===== src/rtl/spi_master_param.sv =====
`timescale 1ns/1ps
`default_nettype none
// ============================================================================
// Module      : spi_master_param
// Description : Parameterised SPI master supporting all four SPI modes.
//               A transfer shifts out DATA_WIDTH bits on MOSI while sampling
//               the same number of bits from MISO. The bit rate is set by
//               CLK_DIV, and one of NUM_SS active-low slave selects is
//               driven for the duration of the transfer.
// Revision    : 1.0 - initial release
// ----------------------------------------------------------------------------
// Parameters
//   DATA_WIDTH : bits per transfer (2..32)
//   CLK_DIV    : clk cycles per SCLK half-period (1..255)
//   NUM_SS     : number of slave-select lines (1..16)
// Ports
//   clk        : in  - sole clock, rising edge
//   reset      : in  - asynchronous active-low reset
//   start      : in  - transfer request, honoured only when idle
//   din        : in  - transmit word, captured on the accepting edge
//   mode       : in  - {CPOL, CPHA}, captured on the accepting edge
//   ss_sel     : in  - target slave index, captured on the accepting edge
//   lsb_first  : in  - LSB-first order (present only with the macro below)
//   MISO       : in  - serial data from the slave
//   MOSI       : out - serial data to the slave
//   SCLK       : out - serial clock, idles at CPOL
//   SS         : out - active-low slave selects
//   dout       : out - last received word, updated once per transfer
//   busy       : out - high whenever a transfer is in progress
//   done       : out - one-cycle completion pulse
// Build option
//   SPI_MASTER_LSB_FIRST_EN : adds the lsb_first port. Without it every
//                             transfer is MSB first.
// ============================================================================
module spi_master_param #(
    parameter int DATA_WIDTH = 8,
    parameter int CLK_DIV    = 4,
    parameter int NUM_SS     = 4,
    localparam int SS_W      = (NUM_SS > 1) ? $clog2(NUM_SS) : 1
) (
    input  logic                  clk,
    input  logic                  reset,
    input  logic                  start,
    input  logic [DATA_WIDTH-1:0] din,
    input  logic [1:0]            mode,
    input  logic [SS_W-1:0]       ss_sel,
`ifdef SPI_MASTER_LSB_FIRST_EN
    input  logic                  lsb_first,
`endif
    input  logic                  MISO,
    output logic                  MOSI,
    output logic                  SCLK,
    output logic [NUM_SS-1:0]     SS,
    output logic [DATA_WIDTH-1:0] dout,
    output logic                  busy,
    output logic                  done
);

    // Divider counts 0..CLK_DIV, edge counter counts 0..2*DATA_WIDTH.
    localparam int DIV_W = $clog2(CLK_DIV + 1);
    localparam int CNT_W = $clog2(2 * DATA_WIDTH + 1);

    localparam logic [DIV_W-1:0] DIV_MAX   = DIV_W'(CLK_DIV);
    localparam logic [CNT_W-1:0] LAST_EDGE = CNT_W'(2 * DATA_WIDTH - 1);
    localparam logic [SS_W:0]    SS_LIMIT  = (SS_W + 1)'(NUM_SS);

    typedef enum logic [2:0] {
        ST_IDLE  = 3'd0,
        ST_LEAD  = 3'd1,
        ST_SHIFT = 3'd2,
        ST_TRAIL = 3'd3,
        ST_DONE  = 3'd4
    } state_t;

    state_t                  state_q,    state_d;
    logic [DIV_W-1:0]        div_q,      div_d;
    logic [CNT_W-1:0]        edge_cnt_q, edge_cnt_d;
    logic [DATA_WIDTH-1:0]   tx_q,       tx_d;
    logic [DATA_WIDTH-1:0]   rx_q,       rx_d;
    logic [DATA_WIDTH-1:0]   dout_q,     dout_d;
    logic                    mosi_q,     mosi_d;
    logic                    sclk_q,     sclk_d;
    logic [NUM_SS-1:0]       ss_q,       ss_d;
    logic                    cpha_q,     cpha_d;
    logic [SS_W-1:0]         sel_q,      sel_d;

    logic                    start_ok;
    logic                    div_hit;
    logic                    sclk_edge;
    logic                    odd_edge;
    logic [NUM_SS-1:0]       ss_sel_mask;
    logic [DATA_WIDTH-1:0]   tx_load;
    logic [DATA_WIDTH-1:0]   rx_word;

    // ------------------------------------------------------------------------
    // Bit-order handling. The shift engine is always MSB first; LSB-first
    // transfers are obtained by reversing the word on load and on unload,
    // which puts din[0] on the wire first and the first received bit in
    // dout[0].
    // ------------------------------------------------------------------------
`ifdef SPI_MASTER_LSB_FIRST_EN
    logic lsb_q, lsb_d;

    function automatic logic [DATA_WIDTH-1:0] bit_rev(input logic [DATA_WIDTH-1:0] v);
        logic [DATA_WIDTH-1:0] r;
        for (int i = 0; i < DATA_WIDTH; i++) begin
            r[i] = v[DATA_WIDTH-1-i];
        end
        return r;
    endfunction

    always_comb begin
        tx_load = lsb_first ? bit_rev(din)  : din;
        rx_word = lsb_q     ? bit_rev(rx_q) : rx_q;
    end
`else
    always_comb begin
        tx_load = din;
        rx_word = rx_q;
    end
`endif

    // Out-of-range slave indices are refused outright rather than aliased.
    assign start_ok    = start && ({1'b0, ss_sel} < SS_LIMIT);
    assign ss_sel_mask = ~(NUM_SS'(1) << sel_q);

    // An SCLK edge is due when the divider reaches CLK_DIV while the clock
    // is running (LEAD produces edge 1, SHIFT produces edges 2..2N).
    assign div_hit   = (div_q == DIV_MAX);
    assign sclk_edge = div_hit && ((state_q == ST_LEAD) || (state_q == ST_SHIFT));
    // edge_cnt_q holds the number of edges already produced, so the edge
    // about to happen is odd when that count is even.
    assign odd_edge  = ~edge_cnt_q[0];

    // ------------------------------------------------------------------------
    // Next-state and datapath logic
    // ------------------------------------------------------------------------
    always_comb begin
        state_d    = state_q;
        div_d      = div_q;
        edge_cnt_d = edge_cnt_q;
        tx_d       = tx_q;
        rx_d       = rx_q;
        dout_d     = dout_q;
        mosi_d     = mosi_q;
        sclk_d     = sclk_q;
        ss_d       = ss_q;
        cpha_d     = cpha_q;
        sel_d      = sel_q;
`ifdef SPI_MASTER_LSB_FIRST_EN
        lsb_d      = lsb_q;
`endif

        case (state_q)
            ST_IDLE: begin
                // SCLK tracks the requested polarity so it already sits at
                // CPOL when a transfer begins.
                sclk_d = mode[1];
                mosi_d = 1'b0;
                ss_d   = '1;
                div_d  = '0;
                if (start_ok) begin
                    state_d    = ST_LEAD;
                    edge_cnt_d = '0;
                    tx_d       = tx_load;
                    rx_d       = '0;
                    cpha_d     = mode[0];
                    sel_d      = ss_sel;
`ifdef SPI_MASTER_LSB_FIRST_EN
                    lsb_d      = lsb_first;
`endif
                end
            end

            ST_LEAD: begin
                div_d = div_q + DIV_W'(1);
                // First LEAD cycle: select the slave and, in CPHA=0, put the
                // first bit out so it is stable before the sampling edge.
                if (div_q == '0) begin
                    ss_d = ss_sel_mask;
                    if (!cpha_q) begin
                        mosi_d = tx_q[DATA_WIDTH-1];
                        tx_d   = tx_q << 1;
                    end
                end
            end

            ST_SHIFT: begin
                div_d = div_q + DIV_W'(1);
            end

            ST_TRAIL: begin
                div_d = div_q + DIV_W'(1);
                // Half a period after the last edge the slave is released
                // and the received word is published.
                if (div_hit) begin
                    state_d = ST_DONE;
                    div_d   = '0;
                    ss_d    = '1;
                    mosi_d  = 1'b0;
                    dout_d  = rx_word;
                end
            end

            ST_DONE: begin
                state_d = ST_IDLE;
                div_d   = '0;
            end

            default: begin
                state_d = ST_IDLE;
                div_d   = '0;
                ss_d    = '1;
                mosi_d  = 1'b0;
            end
        endcase

        // Shared SCLK edge handling for LEAD and SHIFT.
        if (sclk_edge) begin
            sclk_d     = ~sclk_q;
            div_d      = DIV_W'(1);
            edge_cnt_d = edge_cnt_q + CNT_W'(1);

            if (odd_edge) begin
                if (cpha_q) begin
                    mosi_d = tx_q[DATA_WIDTH-1];
                    tx_d   = tx_q << 1;
                end else begin
                    rx_d = {rx_q[DATA_WIDTH-2:0], MISO};
                end
            end else begin
                if (cpha_q) begin
                    rx_d = {rx_q[DATA_WIDTH-2:0], MISO};
                end else if (edge_cnt_q != LAST_EDGE) begin
                    // No shift after the final edge: all N bits are out.
                    mosi_d = tx_q[DATA_WIDTH-1];
                    tx_d   = tx_q << 1;
                end
            end

            state_d = (edge_cnt_q == LAST_EDGE) ? ST_TRAIL : ST_SHIFT;
        end
    end

    // ------------------------------------------------------------------------
    // State register
    // ------------------------------------------------------------------------
    always_ff @(posedge clk or negedge reset) begin
        if (!reset) begin
            state_q    <= ST_IDLE;
            div_q      <= '0;
            edge_cnt_q <= '0;
            tx_q       <= '0;
            rx_q       <= '0;
            dout_q     <= '0;
            mosi_q     <= 1'b0;
            sclk_q     <= 1'b0;
            ss_q       <= '1;
            cpha_q     <= 1'b0;
            sel_q      <= '0;
`ifdef SPI_MASTER_LSB_FIRST_EN
            lsb_q      <= 1'b0;
`endif
        end else begin
            state_q    <= state_d;
            div_q      <= div_d;
            edge_cnt_q <= edge_cnt_d;
            tx_q       <= tx_d;
            rx_q       <= rx_d;
            dout_q     <= dout_d;
            mosi_q     <= mosi_d;
            sclk_q     <= sclk_d;
            ss_q       <= ss_d;
            cpha_q     <= cpha_d;
            sel_q      <= sel_d;
`ifdef SPI_MASTER_LSB_FIRST_EN
            lsb_q      <= lsb_d;
`endif
        end
    end

    // ------------------------------------------------------------------------
    // Outputs
    // ------------------------------------------------------------------------
    assign MOSI = mosi_q;
    assign SCLK = sclk_q;
    assign SS   = ss_q;
    assign dout = dout_q;
    assign busy = (state_q != ST_IDLE);
    assign done = (state_q == ST_DONE);

endmodule

`default_nettype wire


===== config.mk =====
export PLATFORM = asap7
export DESIGN_NAME = spi_master_param
export DESIGN_NICKNAME = d
export VERILOG_FILES = /design/src/rtl/spi_master_param.sv
export SDC_FILE = /design/constraint.sdc
export NUM_CORES = 1
export LEC_CHECK = 0
export ABC_AREA = 1
export BUFFER_PORTS_ARGS = -buffer_cell BUFx2_ASAP7_75t_R
export CAP_MARGIN = 20
export CORE_MARGIN = 2
export CORE_UTILIZATION = 50
export CORNER = BC
export DETAILED_ROUTE_END_ITERATION = 10
export PLACE_DENSITY = 0.81
export SLEW_MARGIN = 20
export SYNTH_ARGS = -nofsm -noshare
export SYNTH_HDL_FRONTEND = slang
export SYNTH_SLANG_ARGS = --single-unit
export TNS_END_PERCENT = 10

===== constraint.sdc =====
# times in ps, capacitances in fF
create_clock -name clk -period 260 [get_ports clk]
set_clock_uncertainty 5 [all_clocks]
set_input_delay 52 -clock clk [delete_from_list [all_inputs] [get_ports clk]]
set_output_delay 52 -clock clk [all_outputs]
set_load 1 [all_outputs]

==> results.md, run 1 <==
* Final RePlAce weighted congestion at 0.582
* Std cell rows at 31
* Data required time at the worst endpoint at 203 ps
* Largest cells by area after synthesis: DFFASRHQNx1_ASAP7_75t_R (45%), NOR2x1_ASAP7_75t_R (8.3%), OAI21x1_ASAP7_75t_R (7.0%)
* Final number of setup-violating endpoints at 0
* Max transition margin at 69.7%
* Power density cells at a little over 7000 mW/mm2
* Vias in the first global route at ~2300
* Worst setup slack after placement at roughly 32 ps
* Average routed wire per standard cell at around 1.6 um
* Height of the die at between 10 and 15 um
* # port buffers at 31
* Proportion of layout cells with a drive suffix above 1 at between 20 and 25%
* Cell accounting for the most synthesized area: DFFASRHQNx1_ASAP7_75t_R
* Longest Clk Path Bufs at 2
* GRT Total Usage at 4.97%
* Num CTS Buffers at 5
* Clock Root Buffer: BUFx2_ASAP7_75t_R
* Iteration count of the initial detailed-routing pass at 3
* Leakage power total at approximately 23 nW
* X dimension of the die at 12.6 um
* Total negative slack for setup checks at 0 ps
* Maximum number of pins on one net before global-route repair at 30
* Initial standard-cell utilization of the core at around half
* Skew-Pair Late Insertion Delay at between 40 and 50 ps
* Via total after detailed routing at around 2400
* TritonCTS clock tree: built
* Total die area at 158 um2
* Floorplan core area at around 71 um2
* Slack of the critical path at 23.3 ps
* Diodes inserted at 0
* Commonest non-fill, non-tap cells in the layout: DFFASRHQNx1_ASAP7_75t_R (44), TIEHIx1_ASAP7_75t_R (44), BUFx2_ASAP7_75t_R (36)
* Synthesized instance count at ~260
* Max Clock Freq at ~4.2 GHz
* CTS clock-pin slew for the worst setup and hold paths at ~32 ps
* Hold Path Class: primary input to asynchronous set/reset pin
* Number of DRC violations after detailed-routing iteration 0 at 90
* Category of the worst setup path capture point: primary output
* Shortest period the worst path allows at approximately 240 ps
* Placed wire-length estimate at approximately 500 um
* Kind of start point of the critical path: register
* Area growth from synthesis to layout at 16.8%
* Area share of the largest cell type after synthesis at a little under half
* DRC Markers at 0
* Slew at the pin with the worst max-slew slack at 96.9 ps
* Number of warnings issued by yosys at 1
* Register bit total from synthesis at 44
* Worst IR Drop VDD at ~0.0022 V
* Pins over their slew limit at 0
* Avg Cell Area, Syn at roughly 0.14 um2
* Antenna-violating nets left at 0
* Max Cap Violations at 0
* Routed WL at between 600 and 700 um
* Overall overflow remaining after global route at 0
* Num Clock Sinks at 44
* Path type of the worst setup path: register to primary output
* Outcome: complete, no violations
* Summed instance area of the synthesized netlist at around 37 um2
* Distinct cell type count of the synthesized netlist at 27
* Number of H-tree levels at 2
* Unrepaired setup endpoints after global routing: false
* Data arrival time of the critical path at roughly 180 ps
* Via/cell ratio at between 5 and 6
* Largest driver fanout on the critical path at 14
* IO Pins at 32
* Seq/Total Area, Yosys at between 40% and 50%
* Final-report hold violation count at 0
* Fin nets at around 360
* Share of the clock period used by the worst path after layout at between 90 and 100%
* Global-route wire length before repair at ~1100 um
-- critical path, cell delays in order, from the launching register on --
cell and delay (ps):
DFFASRHQNx1_ASAP7_75t_R 50, NAND2x1_ASAP7_75t_R 21, NOR2x2_ASAP7_75t_R 10, BUFx3_ASAP7_75t_R 23
INVx1_ASAP7_75t_R 16, BUFx2_ASAP7_75t_R 17
-- state kept, by name, summed over array words and instances, names as in the netlist --
register,count
MOSI,1
SCLK,1
SS,4
cpha_q,1
div_q,3
dout,8
edge_cnt_q,5
rx_q,8
sel_q,2
state_q,3
tx_q,8
-- synthesized netlist by cell type --
| master | number |
|---|---|
| AND2x2_ASAP7_75t_R | 5 |
| AND3x1_ASAP7_75t_R | 23 |
| AO21x1_ASAP7_75t_R | 25 |
| AO21x2_ASAP7_75t_R | 2 |
| AOI21x1_ASAP7_75t_R | 8 |
| BUFx2_ASAP7_75t_R | 3 |
| BUFx3_ASAP7_75t_R | 1 |
| BUFx6f_ASAP7_75t_R | 4 |
| DFFASRHQNx1_ASAP7_75t_R | 44 |
| INVx1_ASAP7_75t_R | 31 |
| INVx2_ASAP7_75t_R | 4 |
| INVx4_ASAP7_75t_R | 2 |
| INVx5_ASAP7_75t_R | 1 |
| NAND2x1_ASAP7_75t_R | 28 |
| NAND2x2_ASAP7_75t_R | 5 |
| NAND3x1_ASAP7_75t_R | 3 |
| NAND3x2_ASAP7_75t_R | 2 |
| NOR2x1_ASAP7_75t_R | 35 |
| NOR2x2_ASAP7_75t_R | 2 |
| NOR3x1_ASAP7_75t_R | 1 |
| OA21x2_ASAP7_75t_R | 4 |
| OAI21x1_ASAP7_75t_R | 22 |
| OAI22x1_ASAP7_75t_R | 1 |
| OR2x2_ASAP7_75t_R | 2 |
| TIEHIx1_ASAP7_75t_R | 1 |
| XNOR2x2_ASAP7_75t_R | 2 |
| XOR2x2_ASAP7_75t_R | 1 |
-- per-layer routing --
metal / track usage (%) / routed length (um) / vias to the layer above / share of wire [%]
M4: 1.57 / 49 / 28 / 7.8
M3: 10.1 / 322 / 107 / 51
M6: 0 / 0 / 0 / 0
M5: 1.41 / 18 / 0 / 2.9
M2: 11.1 / 240 / 1313 / 38
M1: - / - / 942 / -
M7: 0 / 0 / - / 0
-- cell families after synthesis --
kind of cell | after synthesis | synth area share [%]
flops | 44 | 45.3
simple gates | 106 | 28.2
compound gates | 62 | 17.5
buf+inv | 46 | 7.49
other cells | 1 | 0.119
xor+xnor | 3 | 1.31
-- power by group --
| part | internal [mW] | total, mW | switching [mW] |
|---|---|---|---|
| Combinational | 0.00636 | 0.0209 | 0.0146 |
| Clock | 0.0330 | 0.120 | 0.0875 |
| Sequential | 0.162 | 0.164 | 0.00251 |
| Total | 0.201 | 0.306 | 0.105 |
-- through the flow --
stage / total power [mW] / utilization [%] / cell area (um2) / hold slack (ps) / std cells
2_1_floorplan: 0.179 / - / 38.7 / 21.2 / 305
3_3_place_gp: 0.190 / 59.3 / 42.1 / 35.4 / 393
3_5_place_dp: 0.190 / 59.3 / 42.1 / 36.8 / 393
4_1_cts: 0.306 / 60.5 / 43.0 / 16.9 / 404
5_1_grt: 0.317 / 60.5 / 43.0 / 16.2 / 404
6_report: 0.306 / 60.5 / 43.0 / 15.7 / 404
-- what timing repair did --
item	CTS	global route
hold buffers	0	0
resized for setup	0	0
setup endpoints to repair	1	0
setup buffers	3	0
-- area by class of cell --
class	count	area (um2)
clock inverter	3	0.219
tie	44	1.92
clock buffer	5	0.365
timing repair buffer	37	2.78
sequential	44	16.7
tap	62	1.81
fill	412	28.0
inverter	38	1.87
multi-input combinational	171	17.3
-- final timing paths --
path | startpoint | endpoint | slack [ps] | depth (start not counted)
worst max register to register | div_q[0]$_DFF_PN0_ | tx_q[6]$_DFF_PN0_ | 30 | 8
worst max-delay path | state_q[1]$_DFFE_PN0P_ | busy | 23 | 5
max in group asynchronous | reset | tx_q[5]$_DFF_PN0_ | 171 | 2
worst min-delay path | reset | dout[7]$_DFFE_PN0P_ | 16 | 1
min in group clk | ss_sel[0] | sel_q[0]$_DFFE_PN0P_ | 25 | 3
worst min register to register | edge_cnt_q[4]$_DFFE_PN0P_ | edge_cnt_q[4]$_DFFE_PN0P_ | 37 | 1
No activity file was read; power rests on OpenSTA's default activity.
==> run 2: changes to the inputs <==
--- a/config.mk
+++ b/config.mk
@@ -9,10 +9,10 @@
 export BUFFER_PORTS_ARGS = -buffer_cell BUFx2_ASAP7_75t_R
 export CAP_MARGIN = 20
 export CORE_MARGIN = 2
-export CORE_UTILIZATION = 50
+export CORE_UTILIZATION = 37
 export CORNER = BC
 export DETAILED_ROUTE_END_ITERATION = 10
-export PLACE_DENSITY = 0.81
+export PLACE_DENSITY = 0.67
 export SLEW_MARGIN = 20
 export SYNTH_ARGS = -nofsm -noshare
 export SYNTH_HDL_FRONTEND = slang
==> constraint.sdc (replaced) <==
# times in ps, capacitances in fF
create_clock -name clk -period 260 [get_ports clk]
set_clock_uncertainty 5 [all_clocks]
set_input_delay 52 -clock clk [delete_from_list [all_inputs] [get_ports clk]]
set_output_delay 52 -clock clk [all_outputs]
set_load 10 [all_outputs]
==> run 2 against run 1 <==
Net effect: power increased by 8.0%; wire length decreased by 0.79%; combinational power barely moved; critical path depth decreased by 1; worst setup slack got worse by 14 ps.
==> results.md, run 2 (synthesized netlist as in run 1, its figures left out) <==
* Post-CTS Repair Setup Buffers at 0 (-3)
* Cell-by-cell trace of the critical path: NAND2x1, NOR2x2, INVx1, BUFx2
* Vias in the first global route at 2220 (-2.1%)
* Global-route wire length before repair at 1040 um (-2.3%)
* Buf/Inv on CP at 2 (-1)
* Initial standard-cell utilization of the core at 38.3% (-14 points)
* TritonCTS clock tree: built
* Total negative slack for setup checks at 0 ps (unchanged)
* Num CTS Buffers at 5 (unchanged)
* Total die area at 195 um2 (+23%)
* Worst IR Drop VDD at 0.00212 V (-2.0%)
* Highest-delay cell along the critical path: DFFASRHQNx1_ASAP7_75t_R
* Antenna-violating nets left at 0 (unchanged)
* Num Clock Sinks at 44 (unchanged)
* Unrepaired setup endpoints after global routing: false
* Share of the clock period used by the worst path after layout at 96.4% (+5.4 points)
* Data required time at the worst endpoint at 203 ps (about the same)
* Sequential Power Share at 49.7% (-4.0 points)
* Largest driver fanout on the critical path at 4 (-10)
* Psw at 0.0991 mW (-5.2%)
* Longest Clk Path Bufs at 2 (unchanged)
* Category of the worst setup path capture point: primary output
* Internal power consumption at 0.231 mW (+15%)
* Total of cells resized after clock tree synthesis at 0 (unchanged)
* Cell family contributing the most delay on the critical path: flip-flops
* Routed WL at 625 um (-0.79%)
* Total of hold buffers inserted after clock tree synthesis at 0 (unchanged)
* IO Pins at 32 (unchanged)
* X dimension of the die at 14.0 um (+11%)
* Final number of setup-violating endpoints at 0 (unchanged)
* Kind of start point of the critical path: register
* Worst setup path start: state_q[0]$_DFFE_PN0P_
* Max Cap Violations at 0 (unchanged)
* # port buffers at 31 (unchanged)
* Proportion of layout cells with a drive suffix above 1 at 21.8% (-0.69 points)
* Number of DRC violations after detailed-routing iteration 0 at 62 (-31%)
* CTS clock-pin slew for the worst setup and hold paths at 31 ps (about the same)
* Delay of the slowest cell on the worst path at 70 ps (+20 ps)
* Final std cell area, no fill at 43.2 um2 (+0.54%)
* Skew-Pair Late Insertion Delay at 40 ps (about the same)
* Overall overflow remaining after global route at 0 (unchanged)
* Leakage power total at 22.6 nW (-0.93%)
* Max transition margin at 73.1% (+3.4 points)
* Fill cell instance count of the final layout at 524 (+27%)
* Height of the die at 14.0 um (+11%)
* Iteration count of the initial detailed-routing pass at 2 (-1)
* Path type of the worst setup path: register to primary output
* Shortest period the worst path allows at 251 ps (+14.1 ps)
* Share of total power in the clock network at 44.0% (+4.6 points)
* Fin nets at 354 (-0.84%)
* Startpoint of the worst-slack reg-to-reg timing path: state_q[0]$_DFFE_PN0P_
* Fraction of power consumed by combinational cells at 6.3% (-0.6 points)
* Placed wire-length estimate at 491 um (+0.47%)
* Final RePlAce weighted congestion at 0.538 (-7.6%)
* Maximum number of pins on one net before global-route repair at 24 (-20%)
* Max Clock Freq at 3.99 GHz (-5.6%)
* Fraction of power spent switching nets at 30.0% (-4.2 points)
* Diodes inserted at 0 (unchanged)
* Clock Root Buffer: BUFx2_ASAP7_75t_R
* Average routed wire per standard cell at 1.52 um (-2.5%)
* Pins over their slew limit at 0 (unchanged)
* Via/cell ratio at 5.67 (-4.2%)
* DRC Markers at 0 (unchanged)
* Area growth from synthesis to layout at 17.4%
* Data arrival time of the critical path at 194 ps (+14 ps)
* Hold Path Class: primary input to asynchronous set/reset pin
* GRT Total Usage at 4.02% (-0.95 points)
* Power density cells at 7640 mW/mm2 (+7.4%)
* Placed inst area at 42.4 um2 (+0.69%)
* Std cell rows at 36 (+16%)
* Slew at the pin with the worst max-slew slack at 85.9 ps (-11.0 ps)
* Commonest non-fill, non-tap cells in the layout: DFFASRHQNx1_ASAP7_75t_R (44), TIEHIx1_ASAP7_75t_R (44), BUFx2_ASAP7_75t_R (36)
* Floorplan core area at 96.1 um2 (+35%)
* Number of H-tree levels at 2 (unchanged)
* Outcome: complete, no violations
* Via total after detailed routing at 2329 (-2.6%)
* Final-report hold violation count at 0 (unchanged)
run 2: changes by cell type in the layout (fill, tap and decap cells not counted):
cell / change
BUFx8_ASAP7_75t_R: +2
INVx3_ASAP7_75t_R: -2
BUFx3_ASAP7_75t_R: -3
run 2: worst paths after layout:
| path | to | slack (ps) | cells after the start |
|---|---|---|---|
| setup / recovery | busy | 9 | 4 |
| hold / removal | dout[6]$_DFFE_PN0P_ | 9 | 1 |
| setup reg to reg | tx_q[3]$_DFF_PN0_ | 27 | 7 |
| hold reg to reg | edge_cnt_q[3]$_DFFE_PN0P_ | 36 | 1 |
| max in group asynchronous | rx_q[5]$_DFF_PN0_ | 174 | 2 |
| min in group clk | sel_q[1]$_DFFE_PN0P_ | 26 | 3 |
run 2: stage by stage:
step                      utilization (%)  worst slack, ps  instances  hold WS, ps  total power, mW
after global placement               44.1             35.0        403         35.6            0.190
final                                45.0             9.24        411         8.97            0.330
after CTS                            45.0             6.81        411         12.4            0.333
after floorplan                         -             42.9        305         21.2            0.179
after global routing                 45.0             1.24        411         11.6            0.341
after detailed placement             44.1             31.6        403         36.1            0.190
run 2: final cells by class:
type	count	area, um2	share of cell area (%)
Sequential cell	44	16.7	38.6
Clock inverter	1	0.0729	0.169
Multi-Input combinational cell	171	17.3	40.1
Clock buffer	7	0.714	1.65
Inverter	38	1.87	4.32
Tie cell	44	1.92	4.46
Timing Repair Buffer	34	2.52	5.84
Tap cell	72	2.10	4.86
run 2: metal layers:
metal	routed length, um	vias to the layer above	GRT usage, %
M1	-	936	-
M2	251	1275	9.01
M3	313	90	8.18
M4	36	28	0.849
M5	24	0	1.43
M6	0	0	0
M7	0	-	0
run 2: power groups by stage:
stage | registers, mW | logic (mW) | clock network, mW
finish | 0.164 | 0.0208 | 0.145
global route | 0.164 | 0.0225 | 0.154
CTS | 0.164 | 0.0208 | 0.148
detailed placement | 0.169 | 0.0208 | 0
global placement | 0.169 | 0.0207 | 0
floorplan | 0.169 | 0.00969 | 0
